Note: the PDK is modified. The flow below ran on IHP SG13G2 with a modified .lib file, in which the cells' delays, pin capacitances and power were randomly rescaled. The results are therefore not those of the original IHP SG13G2. The other PDK files (.lef, .gds, wire RC) are unchanged.

[config.mk]
export PLATFORM = ihp-sg13g2
export DESIGN_NAME = mastermind_scorer
export DESIGN_NICKNAME = d
export VERILOG_FILES = /design/src/rtl/mastermind_scorer.sv
export SDC_FILE = /design/constraint.sdc
export NUM_CORES = 1
export LEC_CHECK = 0
export ABC_AREA = 1
export BUFFER_PORTS_ARGS = -buffer_cell sg13g2_buf_2
export CAP_MARGIN = 20
export CORE_UTILIZATION = 50
export DETAILED_ROUTE_END_ITERATION = 7
export HOLD_SLACK_MARGIN = 0.08
export LIB_FILES = /design/modified/sg13g2_stdcell_typ_1p20V_25C.lib
export PLACE_DENSITY_LB_ADDON = 0.25
export SKIP_LAST_GASP = 1
export SYNTH_ARGS = -nofsm -noshare
export SYNTH_HDL_FRONTEND = slang
export SYNTH_SLANG_ARGS = --single-unit
[constraint.sdc]
create_clock -name CLK -period 2.5 [get_ports CLK]
set_input_delay 0.375 -clock CLK [delete_from_list [all_inputs] [get_ports CLK]]
set_output_delay 0.375 -clock CLK [all_outputs]
set_load 0.02 [all_outputs]
[src/rtl/mastermind_scorer.sv]
// Sequential Mastermind scorer: exact pass, then colour-only pairing pass, then one-cycle report.
// Latency 21 cycles from START (4 + 16 + 1). Define MASTERMIND_SCORER_FAST_WIN_EN to report a win after the exact pass.
// START is accepted only in IDLE with no WIN/LOSE; it is dropped while BUSY; NEW_GAME aborts any scoring.
module mastermind_scorer #(
    parameter int NUM_PEGS  = 4,
    parameter int COLOR_W   = 4,
    parameter int MAX_TRIES = 10,
    parameter int TRY_W     = 4,
    parameter int SCORE_W   = 3
) (
    input  logic                          CLK,
    input  logic                          RESET_N,
    input  logic [NUM_PEGS*COLOR_W-1:0]   SECRET,
    input  logic [NUM_PEGS*COLOR_W-1:0]   GUESS,
    input  logic                          START,
    input  logic                          NEW_GAME,
    output logic                          BUSY,
    output logic                          DONE,
    output logic [SCORE_W-1:0]            BLACK,
    output logic [SCORE_W-1:0]            WHITE,
    output logic [TRY_W-1:0]              TRIES,
    output logic                          WIN,
    output logic                          LOSE
);

    localparam int IDX_W = (NUM_PEGS > 1) ? $clog2(NUM_PEGS) : 1;
    localparam logic [IDX_W-1:0] LAST = IDX_W'(NUM_PEGS - 1);

    typedef enum logic [1:0] {IDLE, EXACT, COLOR, REPORT} state_t;

    state_t               state, state_nxt;
    logic [COLOR_W-1:0]   s_peg [NUM_PEGS];
    logic [COLOR_W-1:0]   g_peg [NUM_PEGS];
    logic [NUM_PEGS-1:0]  sused, gused;
    logic [IDX_W-1:0]     i, j;
    logic [SCORE_W-1:0]   black, white, black_fin;
    logic [TRY_W-1:0]     tries, tries_inc;
    logic                 win, lose;
    logic                 exact_hit, color_hit, start_ok, last_exact, last_pair;
    logic                 win_now, fast_win, enter_report;

    always_comb begin
        exact_hit  = (g_peg[i] == s_peg[i]);
        color_hit  = !gused[i] && !sused[j] && (g_peg[i] == s_peg[j]);
        start_ok   = START && !NEW_GAME && !win && !lose;
        last_exact = (i == LAST);
        last_pair  = last_exact && (j == LAST);
        // The final exact hit lands on the same edge that leaves EXACT, so fold it in here.
        black_fin  = (state == EXACT) ? black + SCORE_W'(exact_hit) : black;
        win_now    = (black_fin == SCORE_W'(NUM_PEGS));
        tries_inc  = (tries == TRY_W'(MAX_TRIES)) ? tries : tries + 1'b1;
`ifdef MASTERMIND_SCORER_FAST_WIN_EN
        fast_win   = win_now;
`else
        fast_win   = 1'b0;
`endif
    end

    always_ff @(posedge CLK) begin
        if (!RESET_N) state <= IDLE;
        else          state <= state_nxt;
    end

    always_comb begin
        state_nxt = state;
        case (state)
            IDLE:    if (start_ok) state_nxt = EXACT;
            EXACT:   if (last_exact) state_nxt = fast_win ? REPORT : COLOR;
            COLOR:   if (last_pair) state_nxt = REPORT;
            REPORT:  state_nxt = IDLE;
            default: state_nxt = IDLE;
        endcase
        if (NEW_GAME) state_nxt = IDLE;
    end

    always_comb begin
        BUSY = (state == EXACT) || (state == COLOR);
        DONE = (state == REPORT);
    end

    // Score/try flags are committed on entry to REPORT so everything is valid while DONE is high.
    assign enter_report = (state_nxt == REPORT);

    always_ff @(posedge CLK) begin
        if (!RESET_N) begin
            for (int k = 0; k < NUM_PEGS; k++) begin
                s_peg[k] <= '0;
                g_peg[k] <= '0;
            end
            sused <= '0;
            gused <= '0;
            i     <= '0;
            j     <= '0;
            black <= '0;
            white <= '0;
            tries <= '0;
            win   <= 1'b0;
            lose  <= 1'b0;
        end else if (NEW_GAME) begin
            black <= '0;
            white <= '0;
            tries <= '0;
            win   <= 1'b0;
            lose  <= 1'b0;
        end else begin
            case (state)
                IDLE: if (start_ok) begin
                    for (int k = 0; k < NUM_PEGS; k++) begin
                        s_peg[k] <= SECRET[k*COLOR_W +: COLOR_W];
                        g_peg[k] <= GUESS[k*COLOR_W +: COLOR_W];
                    end
                    sused <= '0;
                    gused <= '0;
                    i     <= '0;
                    j     <= '0;
                    black <= '0;
                    white <= '0;
                end
                EXACT: begin
                    if (exact_hit) begin
                        black    <= black + 1'b1;
                        gused[i] <= 1'b1;
                        sused[i] <= 1'b1;
                    end
                    i <= last_exact ? '0 : i + 1'b1;
                    j <= '0;
                end
                COLOR: begin
                    if (color_hit) begin
                        white    <= white + 1'b1;
                        gused[i] <= 1'b1;
                        sused[j] <= 1'b1;
                    end
                    if (j == LAST) begin
                        j <= '0;
                        i <= last_exact ? '0 : i + 1'b1;
                    end else begin
                        j <= j + 1'b1;
                    end
                end
                default: ;
            endcase
            if (enter_report) begin
                tries <= tries_inc;
                if (win_now)
                    win <= 1'b1;
                else if (tries_inc == TRY_W'(MAX_TRIES))
                    lose <= 1'b1;
            end
        end
    end

    assign BLACK = black;
    assign WHITE = white;
    assign TRIES = tries;
    assign WIN   = win;
    assign LOSE  = lose;

endmodule

[ihp-sg13g2_excerpts/config.mk]
# From ihp-sg13g2/config.mk (excerpt)
# The design's config.mk overrides what is set with ?=.
export DONT_USE_CELLS += \
sg13g2_lgcp_1 \
sg13g2_sighold \
sg13g2_slgcp_1 \
sg13g2_dfrbp_2
export IO_PLACER_V ?= Metal2
export IO_PLACER_H ?= Metal3
export MIN_ROUTING_LAYER    ?= Metal2
export MAX_ROUTING_LAYER    ?= Metal5
[ihp-sg13g2_excerpts/tech.lef]
# From ihp-sg13g2/lef/sg13g2_tech.lef (excerpt)
LAYER Metal1
  TYPE ROUTING ;
  DIRECTION HORIZONTAL ;
  PITCH 0.42 ;
  WIDTH 0.16 ;
END Metal1
LAYER Metal2
  TYPE ROUTING ;
  DIRECTION VERTICAL ;
  PITCH 0.48 ;
  WIDTH 0.20 ;
END Metal2
LAYER Metal3
  TYPE ROUTING ;
  DIRECTION HORIZONTAL ;
  PITCH 0.42 ;
  WIDTH 0.20 ;
END Metal3
LAYER Metal4
  TYPE ROUTING ;
  DIRECTION VERTICAL ;
  PITCH 0.48 ;
  WIDTH 0.20 ;
END Metal4
LAYER Metal5
  TYPE ROUTING ;
  DIRECTION HORIZONTAL ;
  PITCH 0.42 ;
  WIDTH 0.20 ;
END Metal5
# From ihp-sg13g2/lef/sg13g2_stdcell.lef (excerpt)
SITE CoreSite
  CLASS CORE ;
  SIZE 0.48 BY 3.78 ;
END CoreSite
[ihp-sg13g2_excerpts/setRC.tcl]
# From ihp-sg13g2/setRC.tcl (excerpt)
# Resistance in kohm and capacitance in pF, per um of wire. Final timing uses extracted values instead.
set_layer_rc -layer Metal2 -resistance 2.53519E-03 -capacitance 1.69121E-04
set_layer_rc -layer Metal3 -resistance 1.54329E-03 -capacitance 1.82832E-04
set_layer_rc -layer Metal4 -resistance 6.31424E-04 -capacitance 1.66454E-04
set_layer_rc -layer Metal5 -resistance 6.84051E-04 -capacitance 8.57431E-05
set_wire_rc -signal -resistance 2.07259E-03 -capacitance 1.73072E-04
set_wire_rc -clock -resistance 2.48603E-03 -capacitance 1.44812E-04
[ihp-sg13g2_excerpts/modified/cells.lib]
/* Modified .lib (not the original IHP SG13G2 values) */
/* Excerpt of the modified library that the flow read. It holds, for a selection of cell families,
   the type with the most total area after synthesis (run 1). It also covers part of the worst setup
   path after synthesis (run 1). Delay tables are given for some arcs of that path, cut to the rows
   and columns near its slews and loads. Where several tables fit an arc's edges, the slowest sets
   its delay; tables that set no delay on this path are left out. Further tables are examples, with
   their first few index points only. Other cells, attributes and tables are omitted. */
/* /design/modified/sg13g2_stdcell_typ_1p20V_25C.lib (modified) */
library (sg13g2_stdcell_typ_1p20V_25C) {
  delay_model : table_lookup;
  capacitive_load_unit (1,pf);
  leakage_power_unit : "1pW";
  time_unit : "1ns";
  voltage_unit : "1V";
  nom_voltage : 1.2;
  power_lut_template (POWER_7x7ds1) {
    variable_1 : input_transition_time;
    variable_2 : total_output_net_capacitance;
  }
  lu_table_template (TIMING_DELAY_7x7ds1) {
    variable_1 : input_net_transition;
    variable_2 : total_output_net_capacitance;
  }
  power_lut_template (passive_POWER_7x1ds1) {
    variable_1 : input_transition_time;
  }
  cell (sg13g2_a21oi_1) {
    area : 9.072;
    cell_leakage_power : 44.646;
    pin (Y) {
      direction : "output";
      function : "!((A1*A2)+B1)";
    }
    pin (A1) {
      direction : "input";
      capacitance : 0.00274267;
    }
    pin (A2) {
      direction : "input";
      capacitance : 0.00277504;
    }
    pin (B1) {
      direction : "input";
      capacitance : 0.00261924;
    }
  }
  cell (sg13g2_a21oi_2) {
    area : 14.5152;
    pin (Y) {
      direction : "output";
      function : "!((A1*A2)+B1)";
      timing () {
        related_pin : "B1";
        timing_sense : negative_unate;
        timing_type : combinational;
        when : "(A1 * !A2)";
        cell_rise (TIMING_DELAY_7x7ds1) {
          index_1 ("0.0186, 0.0966, 0.174");
          index_2 ("0.001, 0.0468, 0.078");
          values ( \
            "0.0381892, 0.168338, 0.254345", \
            "0.0627516, 0.201812, 0.288041", \
            "0.0771105, 0.234018, 0.321249" \
          );
        }
      }
    }
    pin (A1) {
      direction : "input";
      capacitance : 0.00528987;
    }
    pin (A2) {
      direction : "input";
      capacitance : 0.00553305;
    }
    pin (B1) {
      direction : "input";
      capacitance : 0.0051325;
    }
  }
  cell (sg13g2_and2_1) {
    area : 9.072;
    cell_leakage_power : 52.2918;
    pin (X) {
      direction : "output";
      function : "(A*B)";
      timing () {
        related_pin : "A";
        timing_sense : positive_unate;
        timing_type : combinational;
        cell_rise (TIMING_DELAY_7x7ds1) {
          index_1 ("0.0186, 0.0966");
          index_2 ("0.001, 0.0234, 0.039");
          values ( \
            "0.0881757, 0.179659, 0.237784", \
            "0.130988, 0.223766, 0.28179" \
          );
        }
      }
    }
    pin (A) {
      direction : "input";
      capacitance : 0.00246628;
    }
    pin (B) {
      direction : "input";
      capacitance : 0.00246004;
    }
  }
  cell (sg13g2_buf_16) {
    area : 45.36;
    cell_leakage_power : 609.572;
    pin (X) {
      direction : "output";
      function : "A";
    }
    pin (A) {
      direction : "input";
      capacitance : 0.0216534;
    }
  }
  cell (sg13g2_buf_4) {
    area : 14.5152;
    pin (X) {
      direction : "output";
      function : "A";
      timing () {
        related_pin : "A";
        timing_sense : positive_unate;
        timing_type : combinational;
        cell_rise (TIMING_DELAY_7x7ds1) {
          index_1 ("0.0186, 0.0966");
          index_2 ("0.001, 0.0936, 0.156");
          values ( \
            "0.0673196, 0.139148, 0.180969", \
            "0.106934, 0.179886, 0.22149" \
          );
        }
      }
    }
    pin (A) {
      direction : "input";
      capacitance : 0.00470173;
    }
  }
  cell (sg13g2_dfrbpq_1) {
    area : 48.9888;
    cell_leakage_power : 296.099;
    pin (Q) {
      direction : "output";
      function : "IQ";
      timing () {
        related_pin : "CLK";
        timing_sense : non_unate;
        timing_type : rising_edge;
        cell_rise (TIMING_DELAY_7x7ds1) {
          index_1 ("0.0186, 0.0966");
          index_2 ("0.001, 0.0234, 0.039");
          values ( \
            "0.154749, 0.21934, 0.262223", \
            "0.191944, 0.257105, 0.300103" \
          );
        }
      }
    }
    pin (CLK) {
      direction : "input";
      capacitance : 0.00365598;
      internal_power () {
        rise_power (passive_POWER_7x1ds1) {
          index_1 ("0.0186, 0.0966, 0.174");
          values ( \
            "0.0154655, 0.0149247, 0.0149617" \
          );
        }
      }
    }
    pin (D) {
      direction : "input";
      capacitance : 0.0018739;
    }
    pin (RESET_B) {
      direction : "input";
      capacitance : 0.00671439;
    }
    ff (IQ,IQN) {
      clear : "RESET_B'";
      clocked_on : "CLK";
      next_state : "D";
    }
  }
  cell (sg13g2_inv_1) {
    area : 5.4432;
    cell_leakage_power : 23.9412;
    pin (Y) {
      direction : "output";
      function : "!(A)";
      timing () {
        related_pin : "A";
        timing_sense : negative_unate;
        timing_type : combinational;
        cell_rise (TIMING_DELAY_7x7ds1) {
          index_1 ("0.0186, 0.0966");
          index_2 ("0.001, 0.0234, 0.039");
          values ( \
            "0.0228268, 0.0942356, 0.142232", \
            "0.0442151, 0.141391, 0.1913" \
          );
        }
      }
      internal_power () {
        related_pin : "A";
        rise_power (POWER_7x7ds1) {
          index_1 ("0.0186, 0.0966, 0.174");
          index_2 ("0.001, 0.0234");
          values ( \
            "0.0015791, 0.00203063", \
            "0.00157864, 0.00177928", \
            "0.00176946, 0.00172136" \
          );
        }
      }
    }
    pin (A) {
      direction : "input";
      capacitance : 0.00329757;
    }
  }
  cell (sg13g2_nand2_1) {
    area : 7.2576;
    cell_leakage_power : 49.5598;
    pin (Y) {
      direction : "output";
      function : "!(A*B)";
      timing () {
        related_pin : "A";
        timing_sense : negative_unate;
        timing_type : combinational;
        cell_fall (TIMING_DELAY_7x7ds1) {
          index_1 ("0.0186, 0.0966");
          index_2 ("0.001, 0.0234");
          values ( \
            "0.0229135, 0.0943479", \
            "0.0402277, 0.125855" \
          );
        }
      }
      timing () {
        related_pin : "B";
        timing_sense : negative_unate;
        timing_type : combinational;
        cell_fall (TIMING_DELAY_7x7ds1) {
          index_1 ("0.0186, 0.0966, 0.174");
          index_2 ("0.001, 0.0234");
          values ( \
            "0.0266463, 0.097413", \
            "0.0453677, 0.125446", \
            "0.0562181, 0.149233" \
          );
        }
      }
      internal_power () {
        related_pin : "B";
        rise_power (POWER_7x7ds1) {
          index_1 ("0.0186, 0.0966, 0.174");
          index_2 ("0.001, 0.0234");
          values ( \
            "0.0028005, 0.00301232", \
            "0.00258148, 0.00281688", \
            "0.00274851, 0.00272835" \
          );
        }
      }
    }
    pin (A) {
      direction : "input";
      capacitance : 0.00320338;
    }
    pin (B) {
      direction : "input";
      capacitance : 0.00330571;
    }
  }
  cell (sg13g2_nand2b_1) {
    area : 9.072;
    pin (Y) {
      direction : "output";
      function : "!(!A_N*B)";
      timing () {
        related_pin : "A_N";
        timing_sense : positive_unate;
        timing_type : combinational;
        cell_rise (TIMING_DELAY_7x7ds1) {
          index_1 ("0.0186, 0.0966, 0.174");
          index_2 ("0.001, 0.0234, 0.039");
          values ( \
            "0.0395883, 0.0893479, 0.122424", \
            "0.0649352, 0.115129, 0.148347", \
            "0.080921, 0.131573, 0.164739" \
          );
        }
      }
    }
    pin (A_N) {
      direction : "input";
      capacitance : 0.00248882;
    }
    pin (B) {
      direction : "input";
      capacitance : 0.00335816;
    }
  }
  cell (sg13g2_nor3_2) {
    area : 16.3296;
    cell_leakage_power : 68.7127;
    pin (Y) {
      direction : "output";
      function : "!(A+B+C)";
      timing () {
        related_pin : "C";
        timing_sense : negative_unate;
        timing_type : combinational;
        cell_rise (TIMING_DELAY_7x7ds1) {
          index_1 ("0.0186, 0.0966");
          index_2 ("0.001, 0.0468");
          values ( \
            "0.0564834, 0.309302", \
            "0.0848234, 0.345064" \
          );
        }
      }
    }
    pin (A) {
      direction : "input";
      capacitance : 0.00743;
    }
    pin (B) {
      direction : "input";
      capacitance : 0.00741982;
    }
    pin (C) {
      direction : "input";
      capacitance : 0.00718769;
    }
  }
  cell (sg13g2_o21ai_1) {
    area : 9.072;
    cell_leakage_power : 54.4552;
    pin (Y) {
      direction : "output";
      function : "!((A1+A2)*B1)";
      timing () {
        related_pin : "A1";
        timing_sense : negative_unate;
        timing_type : combinational;
        cell_rise (TIMING_DELAY_7x7ds1) {
          index_1 ("0.0186, 0.0966");
          index_2 ("0.001, 0.0234, 0.039");
          values ( \
            "0.090236, 0.301896, 0.446828", \
            "0.12872, 0.345643, 0.490957" \
          );
        }
      }
    }
    pin (A1) {
      direction : "input";
      capacitance : 0.00340527;
    }
    pin (A2) {
      direction : "input";
      capacitance : 0.00337401;
    }
    pin (B1) {
      direction : "input";
      capacitance : 0.00324173;
    }
  }
  cell (sg13g2_tiehi) {
    area : 7.2576;
    cell_leakage_power : 23.8071;
    pin (L_HI) {
      direction : "output";
      function : "1";
    }
  }
  cell (sg13g2_xnor2_1) {
    area : 14.5152;
    cell_leakage_power : 91.5405;
    pin (Y) {
      direction : "output";
      function : "!(A^B)";
      timing () {
        related_pin : "A";
        timing_sense : non_unate;
        timing_type : combinational;
        cell_rise (TIMING_DELAY_7x7ds1) {
          index_1 ("0.0186, 0.0966");
          index_2 ("0.001, 0.0234, 0.039");
          values ( \
            "0.055484, 0.190143, 0.281874", \
            "0.0835766, 0.222955, 0.315057" \
          );
        }
      }
    }
    pin (A) {
      direction : "input";
      capacitance : 0.0053407;
    }
    pin (B) {
      direction : "input";
      capacitance : 0.00483389;
    }
  }
}
Results with the modified .lib:
# Yosys cells after proc, flatten, opt, wreduce, memory -nomap -nowiden
# Memories as Yosys holds them, arrays and structs flattened. A register that Yosys moved wholly into a read port is not among the register bits.
# Index checks and enable logic that the tools add are counted.
dict set report word_totals {
  reg_bits 26
  ramBits 32
  in_bits 36
  output_inout_bits 14
  elab_cells 130
  memories 2
}
# memory depth width read_ports rd_clocked_by_memory_dff wr line
set memory_table {}
lappend memory_table {g_peg 4 4 1 1 4 33} ;# logic [COLOR_W-1:0] g_peg [NUM_PEGS];
lappend memory_table {s_peg 4 4 2 2 4 32} ;# logic [COLOR_W-1:0] s_peg [NUM_PEGS];
dict set report op_classes {
  addsub 6
  magnitude_cmp 4
  eq_ne 15
  muxes 53
  bitwise 14
  n_reduce_logical 26
}
# operator n
set ops {}
lappend ops {{4-bit 2-to-1 mux} 14}
lappend ops {{2-bit 2-to-1 mux} 14}
lappend ops {{4-bit one-hot mux with 3 select lines} 2}
lappend ops {{3-bit 2-to-1 mux} 4}
lappend ops {{4-bit bitwise OR} 3}
lappend ops {{2-bit one-hot mux with 3 select lines} 2}
lappend ops {{3-bit one-hot mux with 2 select lines} 2}
lappend ops {{3-bit AND reduction} 4}
lappend ops {{2-bit equality test (second input constant)} 5}
lappend ops {{1-bit 2-to-1 mux} 10}
lappend ops {{4-bit equality test} 2}
lappend ops {{4-bit equality test (second input constant)} 2}
lappend ops {{1-bit logical AND} 8}
lappend ops {{1-bit bitwise OR} 8}
lappend ops {{2-bit one-hot mux with 4 select lines} 1}
lappend ops {{3-bit by 1-bit adder with 3-bit output (second input constant)} 2}
lappend ops {{2-bit by 3-bit < comparator with 1-bit output (second input constant)} 2}
lappend ops {{2-bit != test (second input constant)} 3}
lappend ops {{1-bit logical NOT} 5}
lappend ops {{5-bit AND reduction} 1}
lappend ops {{2-bit by 1-bit adder with 2-bit output (second input constant)} 2}
lappend ops {{4-bit by 1-bit adder with 4-bit output (second input constant)} 1}
lappend ops {{1-bit binary-select mux with 2-bit select} 2}
lappend ops {{1-bit demux with 2-bit select} 2}
lappend ops {{13 further kinds} 17}

# Longest topological paths before layout
# Gate-level depths: netlist (run 1).
dict set report depth {
  ltp_word 10
  depth_mapped 18
  ltp_nobuf 15
}

# Worst setup path after synthesis (run 1)
# No wires, ideal clock.
dict set report synth_timing {
  path_type {input to register}
  start {in START}
  end {reg sused[2]}
  setup_ns 0.115
  arrival_ns 1.033
  t_required_ns 2.385
  path_slack_ns 1.352
  cell_stages 10
  n_path_buf 1
  cell_sequence {nand2_1 nor3_2 nand2b_1 nand2_1 a21oi_2 buf_4 nand2_2 nand2_2 nand3_1 inv_1}
}
dict set report synth_between {
  elab_chain_len 5
}
# item line
set synth_lines {}
lappend synth_lines {{start: declaration} 15} ;# input logic START,
lappend synth_lines {{1-bit logical AND (3 in series)} 45} ;# start_ok = START && !NEW_GAME && !win && !lose;
lappend synth_lines {{2-bit != test (no source line)} --}
lappend synth_lines {{5-bit AND reduction (no source line)} --}
lappend synth_lines {{end signal: assignment} 90} ;# sused <= '0;
lappend synth_lines {{end signal: assignment} 112} ;# sused <= '0;
lappend synth_lines {{end signal: indexed assignment} 123} ;# sused[i] <= 1'b1;
lappend synth_lines {{end: declaration} 34} ;# logic [NUM_PEGS-1:0] sused, gused;
# No other way between the ends.
# A chain may end at the register's enable or synchronous reset.

# The excerpt's cells in the synthesized netlist (run 1)
# cell_type n total_area_um2
set synth_cells_by_type {}
lappend synth_cells_by_type {dfrbpq_1 62 3037.3}
lappend synth_cells_by_type {nand2_1 178 1291.9}
lappend synth_cells_by_type {inv_1 85 462.7}
lappend synth_cells_by_type {o21ai_1 44 399.2}
lappend synth_cells_by_type {a21oi_1 19 172.4}
lappend synth_cells_by_type {buf_16 3 136.1}
lappend synth_cells_by_type {nand2b_1 8 72.6}
lappend synth_cells_by_type {xnor2_1 3 43.5}
lappend synth_cells_by_type {buf_4 2 29.0}
lappend synth_cells_by_type {and2_1 2 18.1}
lappend synth_cells_by_type {nor3_2 1 16.3}
lappend synth_cells_by_type {a21oi_2 1 14.5}
lappend synth_cells_by_type {tiehi 1 7.3}
lappend synth_cells_by_type {{types not in the excerpt (17)} 136 1411.6}
lappend synth_cells_by_type {total 545 7112.4}

# Cell delays on the worst setup path before layout (run 1)
# No wires, ideal clock.
dict set report synth_launch {
  path_type {input to register}
  input_arrival_ns 0.3750
}
# cell_type pins edge_in_out input_slew_ns load_cap_pF cell_delay_ns out_arrival_ns
set synth_arcs {}
lappend synth_arcs {nand2_1 {B to Y} {rise to fall} 0.0000 0.0070 0.0404 0.4154}
lappend synth_arcs {nor3_2 {C to Y} {fall to rise} 0.0412 0.0121 0.1263 0.5417}
lappend synth_arcs {nand2b_1 {A_N to Y} {rise to rise} 0.1394 0.0065 0.0862 0.6279}
lappend synth_arcs {nand2_1 {A to Y} {rise to fall} 0.0325 0.0173 0.0799 0.7078}
lappend synth_arcs {a21oi_2 {B1 to Y} {fall to rise} 0.0826 0.0049 0.0700 0.7778}
lappend synth_arcs {buf_4 {A to X} {rise to rise} 0.0539 0.0322 0.1096 0.8874}
lappend synth_arcs {nand2_2 {A to Y} {rise to fall} 0.0474 0.0122 0.0471 0.9345}
lappend synth_arcs {nand2_2 {A to Y} {fall to rise} 0.0401 0.0032 0.0221 0.9566}
lappend synth_arcs {nand3_1 {A to Y} {rise to fall} 0.0199 0.0032 0.0441 1.0007}
lappend synth_arcs {inv_1 {A to Y} {fall to rise} 0.0406 0.0019 0.0319 1.0326}
dict set report synth_path_end {
  arrival_ns 1.0326
  t_required_ns 2.3846
  path_slack_ns 1.3520
}

Results with the modified .lib:
==> results of run 1 <==
==> report_power, final <==
group / total (mW) / internal, mW / switching, mW
Clock: 1.10 / 0.765 / 0.335
Sequential: 1.97 / 1.95 / 0.0239
Combinational: 0.257 / 0.116 / 0.141
Total: 3.33 / 2.83 / 0.500
==> worst max-delay path by stage <==
| stage | slack (ns) | to | from | cells past startpoint |
|---|---|---|---|---|
| after floorplan | 1.35 | sused[2]$_SDFFE_PN0P_ | START | 10 |
| after global placement | 0.90 | sused[2]$_SDFFE_PN0P_ | flop | 17 |
| after detailed placement | 0.83 | sused[2]$_SDFFE_PN0P_ | flop | 16 |
| after CTS | 0.82 | sused[2]$_SDFFE_PN0P_ | flop | 16 |
| after global routing | 0.68 | sused[2]$_SDFFE_PN0P_ | flop | 16 |
| final | 0.81 | sused[2]$_SDFFE_PN0P_ | flop | 16 |
==> kinds of logic after synthesis <==
| group | count (synthesis) | share of synthesized area |
|---|---|---|
| and+or+nand+nor | 301 | 0.352 |
| AOI/OAI and AO/OA | 65 | 0.0842 |
| xor gates and xnor gates | 3 | 0.00612 |
| DFF | 62 | 0.427 |
| other | 1 | 0.00102 |
| buffers and inverters | 113 | 0.130 |
==> cell type report <==
type	count	area share
multi-input combinational	369	0.381
tie	62	0.0545
clock buffer	19	0.0497
sequential	62	0.368
timing repair buffer	71	0.0732
inverter	97	0.0730
==> critical path: stages (launching register included) <==
cell      delay, ns
dfrbpq_1       0.34
buf_1          0.20
buf_1          0.19
nand2_1        0.11
nand2_2        0.05
nand2_2        0.04
nand2_2        0.04
nand2_2        0.03
nand2_1        0.04
nand2_2        0.04
nand2b_1       0.07
a21oi_2        0.08
buf_1          0.16
nand2_2        0.07
nand2_2        0.03
nand3_1        0.05
inv_1          0.05
==> routing by layer <==
| layer | part of all wire | vias to the layer above | track usage |
|---|---|---|---|
| Metal5 | 0 | - | 0 |
| Metal4 | 0.026 | 0 | 0 |
| Metal3 | 0.43 | 72 | 0.117 |
| Metal2 | 0.54 | 1504 | 0.195 |
| Metal1 | - | 1938 | - |
==> flip-flops by register name (all words and copies together) (netlist names), named ones only <==
register and flops:
BLACK 3, g_peg 16, LOSE 1, WHITE 3, state 2, s_peg 16
TRIES 4, gused 4, i 2, j 2, WIN 1, sused 4
==> layout by cell type (no fill, tap or decap), types with 19 or more instances in the layout <==
| cell | n |
|---|---|
| dfrbpq_1 | 62 |
| a21oi_1 | 19 |
| buf_2 | 51 |
| tiehi | 62 |
| inv_1 | 85 |
| nand2_2 | 42 |
| nand2_1 | 178 |
| o21ai_1 | 44 |
| buf_1 | 22 |
| nand3_1 | 62 |
==> run metrics, run 1 <==
worst skew pair latency ~0.35 ns; Reg-to-Reg End sused[2]$_SDFFE_PN0P_; H-tree depth 4; crit path capture type flop; area share of the largest cell type after synthesis 0.427; Multi-input gate area between 3000 and 4000 sq um; Die W approximately 150 um; vias in the first global route 3,611; register area about 3000 sq um; final setup margin 0.808 ns; worst hold endpoint g_peg[1][0]$_SDFFCE_PN0P_; Layout Utilization 0.594; worst clock skew 0.00694 ns; first-pass GRT wire length between 20,000 and 25,000 um; pre-CTS setup slack about 0.83 ns; pins over their fanout limit 1; placer's final routability congestion estimate about 0.5; Overflow after GRT 0; Slew @ Worst Pin between 0.3 and 0.4 ns; Max-Cap Viols 0; CTS-repair resized insts 0; final instance area around 8300 sq um; Final Hold Viols 0; sequential fraction of the synthesis area 0.427; initial core utilization 0.512; DRT Wirelength about 13,000 um; Pwr Total 3.33 mW; Leak 168 nW; # setup viols final 0; count of different cell masters after synthesis 30; Max Clock Freq 591 MHz; die area between 20,000 and 25,000 sq um; Hold WC Path Type input port to flop; fraction of layout cells with a size suffix above 1 0.187; YS warnings 1; largest net degree at the start of global routing 17; HP Start GUESS[4]; final net count approximately 720; initial antenna violation count 0; initial DRC count 242; Crit path required time between 2 and 3 ns; dpl hpwl between 10,000 and 15,000 um; Residual DRC 0; Min-Delay Path Depth 3; top post-synthesis cells by count nand2_1, inv_1, dfrbpq_1, nand3_1, o21ai_1; core area 13,900 sq um; Wirelength per Cell about 18 um; wire length on Metal3 5440 um; Post-CTS Hold Buffers 0; drt pass-1 iters 4; clk sinks 62; Gate Count Post-Synth 545; num rows 31; Ant. Diodes 0; Final Critical Period about 1.7 ns; Max Buffers Root-to-Sink 2; TritonCTS clock tree built; Layout area overhead 16.0%; placed cell count between 600 and 700; all-layer global routing usage 0.0756; total CTS buffers 17; Die Ht about 150 um; Metal2 wire length between 6000 and 7000 um; Max VDD drop approximately 12 mV; reg2reg setup slack between 0.8 and 0.9 ns; port buffer count 49; DR WL Metal4 325 um; cell with the most instances after synthesis nand2_1; TNS Setup 0 ns; relative slew slack 0.857; Crit Path Class flop to flop; # fillers 828; Post-Syn Area slightly above 7000 sq um; final period utilization 0.677; Well Taps 0; Post-CTS Setup Bufs 0; PD cells 403 nW/um^2; Antenna Violating Nets Remaining 0; reg2reg path depth 16; root buffer cell buf_4; Post-Layout Cell Count 680; clock slew at reported path FFs ~0.03 ns; Startpoint Class flop; synthesized area per cell 13.1 sq um; I/O pin cnt 50; status finished with violations; DR vias/cell ~5.2; post-place instance area 7840 sq um; Synth area leader dfrbpq_1; Hold Worst Slack 0.224 ns; via count around 3,500; failing checks fanout limit; RSZ-0062 raised after global routing no; crit-path max FO 8; number of synthesized register bits 62; CP arrival 1.93 ns; top post-synthesis cells by area dfrbpq_1, nand2_1, nand3_1; Top FF cell, synth dfrbpq_1; final slew viol count 0
Power figures use the tool's default switching activity.
==> inputs of run 2 (changes only) <==
==> constraint.sdc (replaced) <==
create_clock -name CLK -period 1.48 [get_ports CLK]
set_input_delay 0.222 -clock CLK [delete_from_list [all_inputs] [get_ports CLK]]
set_output_delay 0.222 -clock CLK [all_outputs]
set_load 0.02 [all_outputs]
Results with the modified .lib:
==> run metrics, run 2 (synthesized netlist as in run 1, its figures left out) <==
Clock power frac 0.327 (-0.003); drt pass-1 iters 4 (unchanged); Int Power 4.86 mW (+72%); Setup crit end sused[1]$_SDFFE_PN0P_; TNS Setup 0 ns (unchanged); TritonCTS clock tree built; combinational power share 0.092 (+0.015); # setup viols final 0 (unchanged); Residual DRC 0 (unchanged); DR WL Metal4 579 um (+78%); Antenna Violating Nets Remaining 0 (unchanged); initial core utilization 0.512 (unchanged); fraction of layout cells with a size suffix above 1 0.190 (+0.00284); Metal2 wire length 6770 um (-0.70%); Slew @ Worst Pin 0.217 ns (-0.143 ns); PD cells 650 nW/um^2 (+61%); final setup margin 0.129 ns (-0.680 ns); Max-Cap Viols 0 (unchanged); dpl hpwl 10,100 um (-0.80%); Sw Ratio 0.152 (+0.00125); status finished with violations; Crit path required time 1.70 ns (-1.03 ns); relative slew slack 0.914 (+0.0570); final slew viol count 0 (unchanged); I/O pin cnt 50 (unchanged); root buffer cell buf_4; final net count 748 (+4.5%); Max Clock Freq 740 MHz (+25%); Crit Path Class flop to flop; clock slew at reported path FFs 0.03 ns (about the same); top routing layer in use Metal5; via count 3,664 (+4.3%); Reg-to-Reg End sused[1]$_SDFFE_PN0P_; H-tree depth 4 (unchanged); Regs by FF count g_peg x16, s_peg x16; crit path capture type flop; largest net degree at the start of global routing 17 (unchanged); Startpoint Class flop; all-layer global routing usage 0.0782 (+0.00255); RSZ-0062 raised after global routing no; failing checks fanout limit; most common cell after layout, fill and taps aside nand2_1; Psw 0.868 mW (+73%); Overflow after GRT 0 (unchanged); final instance area 8810 sq um (+6.8%); Layout area overhead 23.9%; Well Taps 0 (unchanged); Post-Layout Cell Count 712 (+4.7%); reg2reg path depth 12 (-4); pre-CTS setup slack 0.101 ns (-0.729 ns); port buffer count 49 (unchanged); Leak 163 nW (-3.1%); worst skew pair latency 0.35 ns (about the same); crit-path max FO 8 (unchanged); Hold WC Path Type input port to flop; post-place instance area 7910 sq um (+0.88%); vias in the first global route 3,730 (+3.3%); Max VDD drop 21.3 mV (+79%); num rows 31 (unchanged); most frequent cells in the layout nand2_1, inv_1, tiehi, nand3_1, dfrbpq_1; Max Buffers Root-to-Sink 2 (unchanged); final period utilization 0.913 (+0.236); Reg power frac 0.582 (-0.010); CP arrival 1.57 ns (-0.36 ns); worst clock skew 0.00389 ns (-0.00305 ns); total CTS buffers 17 (unchanged); DRT Wirelength 12,900 um (+2.7%); core area 13,900 sq um (unchanged); clk sinks 62 (unchanged); pins over their fanout limit 1 (unchanged); reg2reg setup slack 0.13 ns (-0.68 ns); placed cell count 663 (+0.30%); placer's final routability congestion estimate 0.508 (+1.3%); initial DRC count 228 (-5.8%); initial antenna violation count 0 (unchanged); Wirelength per Cell 18.1 um (-1.9%); Final Critical Period 1.35 ns (-0.340 ns); Final Hold Viols 0 (unchanged); Ant. Diodes 0 (unchanged); Die W 154 um (unchanged); Die Ht 154 um (unchanged); die area 23,800 sq um (unchanged); Pwr Total 5.72 mW (+72%); first-pass GRT wire length 21,600 um (+3.9%); wire length on Metal3 5540 um (+2.0%); DR vias/cell 5.15 (-0.42%)
## run 2: routing by layer
layer,vias to the layer above,global-route usage
Metal1,2004,-
Metal2,1560,0.195
Metal3,98,0.123
Metal4,2,0.00250
Metal5,-,0
## run 2: layout make-up
cell class | instances | area [sq um]
sequential | 62 | 3040
tie | 62 | 450
inverter | 97 | 602
clock buffer | 19 | 410
timing repair buffer | 103 | 1160
fill | 753 | 5080
multi-input combinational | 369 | 3150
## run 2: stage by stage
stage	hold WS [ns]	util
2_1_floorplan	0.274	-
3_3_place_gp	0.289	0.569
3_5_place_dp	0.288	0.569
4_1_cts	0.0830	0.634
5_1_grt	0.0830	0.634
6_report	0.0997	0.634
## run 2: worst max-delay path: stages, from the launching register on
cell,delay [ns]
dfrbpq_2,0.25
inv_8,0.06
buf_1,0.13
nand3_1,0.09
nand2_1,0.07
nand2_1,0.04
nand2_1,0.03
nor2b_2,0.14
nand2_1,0.07
nand2_2,0.05
buf_1,0.13
nand3_1,0.08
a21oi_1,0.07
## run 2: what timing repair did
item,CTS,global route
endpoints found under the setup margin,0,5
hold buffers,30,0
resized for setup,0,2
hold endpoints to repair,35,0
setup buffers,0,0
## run 2: power groups by stage
stage / Clock (mW) / Sequential (mW) / Combinational (mW)
after floorplan: 0 / 3.35 / 0.372
after global routing: 1.99 / 3.33 / 0.577
after detailed placement: 0 / 3.36 / 0.450
final: 1.87 / 3.33 / 0.526
after CTS: 1.91 / 3.33 / 0.523
after global placement: 0 / 3.36 / 0.441
## run 2: worst min path at each step
stage,start,end,depth (start not counted)
after global placement,g_peg[3][3]$_SDFFCE_PN0P_,g_peg[3][3]$_SDFFCE_PN0P_,2
after CTS,SECRET[5],s_peg[1][1]$_SDFFCE_PN0P_,3
after global routing,SECRET[5],s_peg[1][1]$_SDFFCE_PN0P_,3
after detailed placement,g_peg[3][3]$_SDFFCE_PN0P_,g_peg[3][3]$_SDFFCE_PN0P_,2
final,GUESS[13],g_peg[3][1]$_SDFFCE_PN0P_,3
after floorplan,gused[0]$_SDFFE_PN0P_,gused[0]$_SDFFE_PN0P_,2
==> inputs of run 3 (changes only) <==
--- a/config.mk
+++ b/config.mk
@@ -8,6 +8,7 @@
 export ABC_AREA = 1
 export BUFFER_PORTS_ARGS = -buffer_cell sg13g2_buf_2
 export CAP_MARGIN = 20
+export CORE_ASPECT_RATIO = 0.6
 export CORE_UTILIZATION = 50
 export DETAILED_ROUTE_END_ITERATION = 7
 export HOLD_SLACK_MARGIN = 0.08
Results with the modified .lib:
==> run metrics, run 3 (synthesized netlist as in run 1, its figures left out) <==
status finished with violations; failing checks fanout limit; drt pass-1 iters 4 (unchanged); TNS Setup 0 ns (unchanged); initial core utilization 0.510 (-0.00153); Well Taps 0 (unchanged); reg2reg setup slack 0.1 ns (-0.03 ns); port buffer count 49 (unchanged); worst clock skew 0.00532 ns (+0.00143 ns); Max stage delay on crit path 0.19 ns (-0.06 ns); root buffer cell buf_8; CP arrival 1.56 ns (about the same); Overflow after GRT 0 (unchanged); Ant. Diodes 0 (unchanged); final net count 724 (-3.2%); crit path capture type flop; Reg-to-Reg End sused[1]$_SDFFE_PN0P_; worst hold endpoint state[1]$_SDFF_PN0_; Crit path required time 1.66 ns (-0.04 ns); DR vias/cell 5.17 (+0.55%); Final Critical Period 1.38 ns (+0.0320 ns); Startpoint Class flop; # fillers 772 (+2.5%); RSZ-0062 raised after global routing no; die area 24,100 sq um (+1.1%); pre-CTS setup slack 0.0597 ns (-0.0413 ns); Max Buffers Root-to-Sink 2 (unchanged); # setup viols final 0 (unchanged); CP max stage cell dfrbpq_1; crit-path max FO 6 (-2); largest net degree at the start of global routing 17 (unchanged); I/O pin cnt 50 (unchanged); Hold WC Path Type input port to flop; pins over their fanout limit 1 (unchanged); reg2reg path depth 15 (+3); Die W 189 um (+22%); initial DRC count 213 (-6.6%); Hold Worst Slack 0.0912 ns (-0.00852 ns); all-layer global routing usage 0.0810 (+0.00279); Leak 166 nW (+2.0%); Regs by FF count g_peg x16, s_peg x16; Max-Cap Viols 0 (unchanged); placer's final routability congestion estimate 0.499 (-1.8%); Layout Utilization 0.623 (-0.0109); initial antenna violation count 0 (unchanged); Metal2 wire length 6580 um (-2.7%); relative slew slack 0.908 (-0.00536); first-pass GRT wire length 22,300 um (+3.1%); final slew viol count 0 (unchanged); most frequent cells in the layout nand2_1, inv_1, dfrbpq_1, tiehi, nand3_1; final setup margin 0.0965 ns (-0.0320 ns); vias in the first global route 3,786 (+1.5%); final period utilization 0.935 (+0.0216); fraction of layout cells with a size suffix above 1 0.198 (+0.00807); Max Clock Freq 723 MHz (-2.3%); clk sinks 62 (unchanged); Antenna Violating Nets Remaining 0 (unchanged); TritonCTS clock tree built; post-place instance area 7890 sq um (-0.18%); CP Cell Sequence buf_4, inv_16, buf_2, nand2_1, nand2_1, nand2_1, nand2_1, nand2_1, nand3_1, nor2b_2, nand2_1, nand2_2, buf_2, nand3_1, a21oi_1; Final Hold Viols 0 (unchanged); DR WL Metal4 391 um (-32%); Residual DRC 0 (unchanged); Layout area overhead 22.1%; cell mode on critical path nand2_1; core area 13,900 sq um (+0.30%); wire length on Metal3 6600 um (+19%); worst skew pair latency 0.31 ns (-0.04 ns); most common cell after layout, fill and taps aside nand2_1; Min-Delay Path Depth 3 (unchanged); HP Start RESET_N; Crit Path Class flop to flop; Wirelength per Cell 19.8 um (+9.3%); final instance area 8690 sq um (-1.4%); PD cells 813 nW/um^2 (+25%); num rows 24 (-23%); dpl hpwl 11,000 um (+9.4%); DRT Wirelength 13,600 um (+5.6%); Max VDD drop 29.6 mV (+39%); Slew @ Worst Pin 0.230 ns (+0.0135 ns); top routing layer in use Metal5; Die Ht 127 um (-17%); total CTS buffers 17 (unchanged); H-tree depth 4 (unchanged); via count 3,560 (-2.8%); clock slew at reported path FFs 0.03 ns (about the same)
## run 3: critical path: cells and delay by family (launching register included)
family	cells	cell delay [ns]
and+or+nand+nor	10	0.63
DFF	1	0.19
buffers and inverters	4	0.37
AOI/OAI and AO/OA	1	0.07
## run 3: worst max path at each step
stage	startpoint	endpoint	slack [ns]	depth (start not counted)
after detailed placement	flop	sused[1]$_SDFFE_PN0P_	0.06	15
after floorplan	flop	sused[2]$_SDFFE_PN0P_	0.35	16
final	flop	sused[1]$_SDFFE_PN0P_	0.1	15
after CTS	flop	sused[0]$_SDFFE_PN0P_	0.05	15
after global routing	flop	BLACK[0]$_SDFFE_PP0P_	0.004	16
after global placement	flop	sused[1]$_SDFFE_PN0P_	0.13	14
## run 3: final cells by class
cell class | count | area, sq um | area share
Multi-Input combinational cell | 369 | 3150 | 0.362
Sequential cell | 62 | 3040 | 0.350
Clock buffer | 19 | 767 | 0.0883
Timing Repair Buffer | 79 | 684 | 0.0787
Inverter | 97 | 602 | 0.0693
Tie cell | 62 | 450 | 0.0518
## run 3: report_power, final
part,internal [mW],switching [mW]
registers,3.29,0.0390
logic,0.207,0.252
clock network,2.52,0.747
## run 3: per-stage QoR
step | std cells | total power, mW
2_1_floorplan | 606 | 3.72
3_3_place_gp | 667 | 3.79
3_5_place_dp | 667 | 3.81
4_1_cts | 686 | 7.10
5_1_grt | 688 | 7.24
6_report | 688 | 7.06
## run 3: what timing repair did
item | 4_1_cts | 5_1_grt
resized for setup | 0 | 3
setup buffers | 0 | 2
hold buffers | 0 | 0
setup endpoints to repair | 0 | 11
## run 3: layer usage
metal / up-vias / GRT usage
Metal1: 1951 / -
Metal4: 5 / 0.00233
Metal2: 1539 / 0.183
Metal5: - / 0
Metal3: 65 / 0.144
